--- src/rtl/regfile_wb_ctrl.sv ---
// Writeback controller: arbitrates ALU/load results into an in-order FIFO and retires one register write per cycle.
// Optional combinational operand bypass from pending entries is enabled by defining WB_BYPASS_EN.
module regfile_wb_ctrl #(
    parameter int add_width  = 5,
    parameter int data_width = 32,
    parameter int DEPTH      = 4
) (
    input  logic                          clk,
    input  logic                          rst_n,
    input  logic                          alu_valid,
    input  logic [add_width-1:0]          alu_rd,
    input  logic [data_width-1:0]         alu_data,
    output logic                          alu_ready,
    input  logic                          mem_valid,
    input  logic [add_width-1:0]          mem_rd,
    input  logic [data_width-1:0]         mem_data,
    output logic                          mem_ready,
    input  logic                          wb_stall,
    output logic [add_width-1:0]          add_rd,
    output logic [data_width-1:0]         write_data,
    output logic                          regwrite,
    output logic [(2**add_width)-1:0]     busy_mask,
    output logic [$clog2(DEPTH):0]        count
`ifdef WB_BYPASS_EN
    ,
    input  logic [add_width-1:0]          byp_rs1,
    input  logic [add_width-1:0]          byp_rs2,
    output logic                          byp_hit1,
    output logic                          byp_hit2,
    output logic [data_width-1:0]         byp_data1,
    output logic [data_width-1:0]         byp_data2
`endif
);

    localparam int PTR_W = $clog2(DEPTH);
    localparam int CNT_W = PTR_W + 1;
    localparam int NREG  = 2 ** add_width;

    logic [add_width-1:0]  rd_mem_r   [DEPTH];
    logic [data_width-1:0] data_mem_r [DEPTH];
    logic [DEPTH-1:0]      valid_r;
    logic [PTR_W-1:0]      wr_ptr_r;
    logic [PTR_W-1:0]      rd_ptr_r;
    logic [CNT_W-1:0]      count_r;
    logic                  full_r;

    logic                  empty_s;
    logic                  push_s;
    logic                  pop_s;
    logic [add_width-1:0]  push_rd_s;
    logic [data_width-1:0] push_data_s;
    logic [CNT_W-1:0]      count_nxt_s;
    logic [NREG-1:0]       busy_s;

    // Handshake, arbitration (memory wins) and push/pop qualification.
    always_comb begin
        empty_s     = (count_r == {CNT_W{1'b0}});
        mem_ready   = !full_r;
        alu_ready   = !full_r && !mem_valid;
        pop_s       = !empty_s && !wb_stall;
        push_s      = 1'b0;
        push_rd_s   = alu_rd;
        push_data_s = alu_data;
        if (mem_valid) begin
            push_s      = !full_r;
            push_rd_s   = mem_rd;
            push_data_s = mem_data;
        end else begin
            push_s      = alu_valid && !full_r;
        end
    end

    // Next occupancy from the push/pop pair.
    always_comb begin
        case ({push_s, pop_s})
            2'b10:   count_nxt_s = count_r + CNT_W'(1);
            2'b01:   count_nxt_s = count_r - CNT_W'(1);
            default: count_nxt_s = count_r;
        endcase
    end

    // FIFO storage, pointers, occupancy and the registered full flag.
    always_ff @(posedge clk or negedge rst_n) begin
        if (!rst_n) begin
            for (int i = 0; i < DEPTH; i++) begin
                rd_mem_r[i]   <= {add_width{1'b0}};
                data_mem_r[i] <= {data_width{1'b0}};
            end
            valid_r  <= {DEPTH{1'b0}};
            wr_ptr_r <= {PTR_W{1'b0}};
            rd_ptr_r <= {PTR_W{1'b0}};
            count_r  <= {CNT_W{1'b0}};
            full_r   <= 1'b0;
        end else begin
            if (pop_s) begin
                valid_r[rd_ptr_r] <= 1'b0;
                rd_ptr_r          <= rd_ptr_r + PTR_W'(1);
            end else begin
                rd_ptr_r          <= rd_ptr_r;
            end
            // A push never lands on the slot being popped: that needs full, which blocks pushes.
            if (push_s) begin
                rd_mem_r[wr_ptr_r]   <= push_rd_s;
                data_mem_r[wr_ptr_r] <= push_data_s;
                valid_r[wr_ptr_r]    <= 1'b1;
                wr_ptr_r             <= wr_ptr_r + PTR_W'(1);
            end else begin
                wr_ptr_r             <= wr_ptr_r;
            end
            count_r <= count_nxt_s;
            full_r  <= (count_nxt_s == CNT_W'(DEPTH));
        end
    end

    // Register file write port driven from the FIFO head; x0 entries retire silently.
    always_comb begin
        if (empty_s) begin
            add_rd     = {add_width{1'b0}};
            write_data = {data_width{1'b0}};
            regwrite   = 1'b0;
        end else begin
            add_rd     = rd_mem_r[rd_ptr_r];
            write_data = data_mem_r[rd_ptr_r];
            regwrite   = !wb_stall && (rd_mem_r[rd_ptr_r] != {add_width{1'b0}});
        end
    end

    // Pending-destination mask for hazard detection.
    always_comb begin
        busy_s = {NREG{1'b0}};
        for (int i = 0; i < DEPTH; i++) begin
            if (valid_r[i]) begin
                busy_s[rd_mem_r[i]] = 1'b1;
            end else begin
                busy_s = busy_s;
            end
        end
        busy_s[0] = 1'b0;
    end

    assign busy_mask = busy_s;
    assign count     = count_r;

`ifdef WB_BYPASS_EN
    logic [PTR_W-1:0] byp_idx_s;

    // Scan oldest to youngest so the youngest matching entry overrides earlier ones.
    always_comb begin
        byp_hit1  = 1'b0;
        byp_hit2  = 1'b0;
        byp_data1 = {data_width{1'b0}};
        byp_data2 = {data_width{1'b0}};
        byp_idx_s = rd_ptr_r;
        for (int k = 0; k < DEPTH; k++) begin
            byp_idx_s = rd_ptr_r + PTR_W'(k);
            if (valid_r[byp_idx_s] && (byp_rs1 != {add_width{1'b0}}) &&
                (rd_mem_r[byp_idx_s] == byp_rs1)) begin
                byp_hit1  = 1'b1;
                byp_data1 = data_mem_r[byp_idx_s];
            end else begin
                byp_hit1  = byp_hit1;
            end
            if (valid_r[byp_idx_s] && (byp_rs2 != {add_width{1'b0}}) &&
                (rd_mem_r[byp_idx_s] == byp_rs2)) begin
                byp_hit2  = 1'b1;
                byp_data2 = data_mem_r[byp_idx_s];
            end else begin
                byp_hit2  = byp_hit2;
            end
        end
    end
`endif

endmodule

--- config.mk ---
export PLATFORM = asap7
export DESIGN_NAME = regfile_wb_ctrl
export DESIGN_NICKNAME = d
export VERILOG_FILES = /design/src/rtl/regfile_wb_ctrl.sv
export SDC_FILE = /design/constraint.sdc
export NUM_CORES = 1
export LEC_CHECK = 0
export BUFFER_PORTS_ARGS = -buffer_cell BUFx2_ASAP7_75t_R
export CAP_MARGIN = 10
export CELL_PAD_IN_SITES_DETAIL_PLACEMENT = 0
export CELL_PAD_IN_SITES_GLOBAL_PLACEMENT = 1
export CORE_MARGIN = 1
export CORE_UTILIZATION = 47
export CORNER = WC
export DETAILED_ROUTE_END_ITERATION = 10
export GPL_ROUTABILITY_DRIVEN = 1
export GPL_TIMING_DRIVEN = 1
export PLACE_DENSITY = 0.95
export SYNTH_ARGS = -nofsm -noshare
export SYNTH_HDL_FRONTEND = slang
export SYNTH_SLANG_ARGS = --single-unit
--- constraint.sdc ---
# times in ps, capacitances in fF
create_clock -name clk -period 470 [get_ports clk]
set_input_delay 70.5 -clock clk [delete_from_list [all_inputs] [get_ports clk]]
set_output_delay 70.5 -clock clk [all_outputs]
set_load 1 [all_outputs]
==> run_results.csv <==
group,metric,value,unit
sta,period_minus_slack,551.6,ps
global_route,grt.total_usage,0.1083,
outcome,status,"complete, but fails checks",
routing,dr_total_vias,11300,
setup_path,criticalPathCategory,"flip-flop to primary output",
routing,route.m4.wl,424,um
routing,dr.pass1.iters,4,
finish,final.fill_count,1571,
routing,ant_nets,0,
finish,syn_to_final_growth,22.33,%
global_route,grt_start_max_net_pins,58,
power_and_ir_drop,p_per_area,13830,nW/um2
setup_path,crit_path_start_kind,"flip-flop",
power_and_ir_drop,leakage,1793,nW
power_and_ir_drop,vdd.ir_drop.worst,0.005527,V
finish,final_net_count,1493,
routing,drtIter0Drc,212,
routing,highest_layer,"M5",
clock_tree,cts_tree,"done",
clock_tree,cts_buffers,17,
sta,tightest_slew,167.7,ps
sta,fmax,1.813,GHz
routing,vias_per_cell,7.273,
setup_path,path_max_fanout,8,
place,dp_hpwl,2279,um
sta,finalSetupViolations,69,
power_and_ir_drop,power.total,0.002453,W
floorplan,fp.dieW,19.56,um
sta,max_slew_margin,0.4758,
sta,worst_slack,-81.56,ps
floorplan,num_rows,64,
logic_synthesis,synth_top_area_frac,0.4184,
logic_synthesis,ys_warn_count,1,
sta,skew,8.957,ps
sta,hold_viol,0,
power_and_ir_drop,p_clk_frac,0.119,
global_route,overflow,0,
sta,rsz0062_at_grt,"true",
clock_tree,htree_levels,4,
setup_path,worstPathArrival,481,ps
setup_path,crit_buf_inv,5,
floorplan,core-area,302.3,um2
finish,finish.utilization,0.5866,
routing,m3_wirelength,1744,um
power_and_ir_drop,seqPwrFrac,0.284,
clock_tree,cts.path.max_buffers,2,
setup_path,crit_family,"buffers and inverters",
logic_synthesis,synth.avg_cell_area,0.1354,um2
logic_synthesis,syn_inst,1071,
logic_synthesis,synth.area.top_cells,"DFFASRHQNx1, OA21x2, NAND2x1, OA211x2, INVx1",
place,gp_congestion,0.5588,
routing,drt_wl_total,3440,um
floorplan,die_area,382.7,um2
power_and_ir_drop,p_int,0.001553,W
floorplan,io_pins,154,
worst_hold_path,min_path_type,"input pin to asynchronous set/reset pin",
logic_synthesis,synth.most_common_cell,"NAND2x1",
power_and_ir_drop,p_sw,0.0008979,W
logic_synthesis,async_flop_share,1.000,
logic_synthesis,ys.flop_type,"DFFASRHQNx1",
sta,timing.hold.ws,10.72,ps
setup_path,crit_slowest_cell,"DFFASRHQNx1",
logic_synthesis,ys_ff_latch,160,
finish,multi_input_area,73.85,um2
logic_synthesis,netlist-cell-type-count,32,
run,drv_cap,0,
setup_path,worst_path_most_repeated_cell,"BUFx12f",
setup_path,required,400,ps
logic_synthesis,yosys.area.top_type,"DFFASRHQNx1",
power_and_ir_drop,switching_share,0.3661,
logic_synthesis,ys_seq_area_frac,0.4184,
floorplan,start_util,0.4795,
setup_path,crit_chain,"BUFx3, BUFx12f, BUFx12f, BUFx12f, OA211x2, OA21x2, BUFx3",
logic_synthesis,synth.cell_area,145.0,um2
sta,fin_crit_sh,1.174,
clock_tree,cts_sinks,160,
setup_path,endpoint_kind,"primary output",
floorplan,fp.dieH,19.56,um
logic_synthesis,synth_common_cells,"NAND2x1, OA21x2, DFFASRHQNx1",
clock_tree,clk_pin_slew_worst_paths,24,ps
global_route,grt_pass1_wl,5377,um
clock_tree,clockRootBuffer,"BUFx4",
power_and_ir_drop,p_comb_frac,0.597,
outcome,violations,"setup timing",
finish,drive_gt1_frac,0.4804,
routing,drc,0,
clock_tree,clk_latency,125,ps
finish,seq_area,60.65,um2
routing,drt-m2-wl,1185,um
sta,finalMaxSlewViolations,0,
finish,diodes,0,
setup_path,cpPeakStageDelay,100,ps
place,port_buffers,152,
routing,wl_per_cell,2.214,um
global_route,first_global_vias,10280,
cell usage in the layout, fill, tap and decap left out, types with 42 or more instances in the layout:
| cell type | Yosys | layout |
|---|---|---|
| AND2x2 | 45 | 45 |
| AO21x1 | 42 | 42 |
| BUFx2 | 48 | 159 |
| BUFx3 | 13 | 53 |
| DFFASRHQNx1 | 160 | 160 |
| INVx1 | 97 | 81 |
| NAND2x1 | 188 | 184 |
| OA211x2 | 73 | 73 |
| OA21x2 | 186 | 186 |
| OR2x2 | 47 | 47 |
| TIEHIx1 | 1 | 160 |
worst paths after layout:
check,startpoint,end,slack [ps],depth (start not counted)
setup / recovery,rd_ptr_r[0],write_data[20],-82,7
hold reg to reg,data_mem_r[95],data_mem_r[95],102,2
setup reg to reg,full_r,data_mem_r[23],40,5
min in group clk,alu_data[22],data_mem_r[86],16,3
hold / removal,rst_n,data_mem_r[102],11,4
max in group asynchronous,rst_n,data_mem_r[21],342,5
sequential cells by signal, summed over array words and instances (netlist names):
signal and flops:
wr_ptr_r 2, data_mem_r 128, count 3, rd_ptr_r 2
valid_r 4, full_r 1, rd_mem_r 20
power by group through the flow:
stage | sequential [W] | combinational (W) | clock [W]
3_5_place_dp | 0.000718 | 0.00129 | 0
3_3_place_gp | 0.000716 | 0.00128 | 0
4_1_cts | 0.000695 | 0.00144 | 0.000293
2_1_floorplan | 0.000691 | 0.00108 | 0
6_report | 0.000695 | 0.00147 | 0.000292
5_1_grt | 0.000705 | 0.00153 | 0.000302
cell type report:
class | instances | share of cell area
tap | 128 | 0.02105
clock inverter | 8 | 0.005508
tie | 161 | 0.03971
inverter | 98 | 0.02582
multi-input combinational | 731 | 0.4164
timing repair buffer | 244 | 0.1233
sequential | 160 | 0.3420
clock buffer | 24 | 0.02614
routing by layer:
| layer | vias to the layer above | global-route usage |
|---|---|---|
| M1 | 4174 | - |
| M2 | 6171 | 0.2501 |
| M3 | 843 | 0.2271 |
| M4 | 114 | 0.02891 |
| M5 | 0 | 0.02182 |
| M6 | 0 | 0 |
| M7 | - | 0 |
cell families after synthesis:
kind of cell | count (synthesis) | synth area share
flip-flops | 160 | 0.4184
AO/OA/AOI/OAI | 369 | 0.2797
other | 2 | 0.0006034
XOR/XNOR | 4 | 0.004425
buffers and inverters | 178 | 0.07915
AND/OR/NAND/NOR | 357 | 0.2163
adder cells (fa/ha/maj) | 1 | 0.001408
worst reg2reg max path: cells and delay by family (launching register included):
kind / cells / stage delay (ps)
compound gates: 2 / 68
flops: 1 / 112
buf+inv: 1 / 82
simple gates: 2 / 136
timing repair:
| item | 4_1_cts | 5_1_grt |
|---|---|---|
| hold endpoints to repair | 64 | 0 |
| hold buffers | 4 | 0 |
| setup buffers | 36 | 6 |
| cloned | 7 | 1 |
| pin swaps | 14 | 25 |
| endpoints found under the setup margin | 69 | 69 |
metrics by stage:
step / TNS, ps / area (um2) / instances / setup WS, ps
final: -3730 / 177.3 / 1554 / -81.56
after global routing: -4717 / 177.3 / 1554 / -95.39
after CTS: -3835 / 175.9 / 1548 / -82.10
after detailed placement: 0 / 163.5 / 1469 / 26.37
after global placement: 0 / 163.5 / 1469 / 26.44
after floorplan: 0 / 151.9 / 1230 / 47.01
Note: power is estimated with default switching activity, not from simulation.
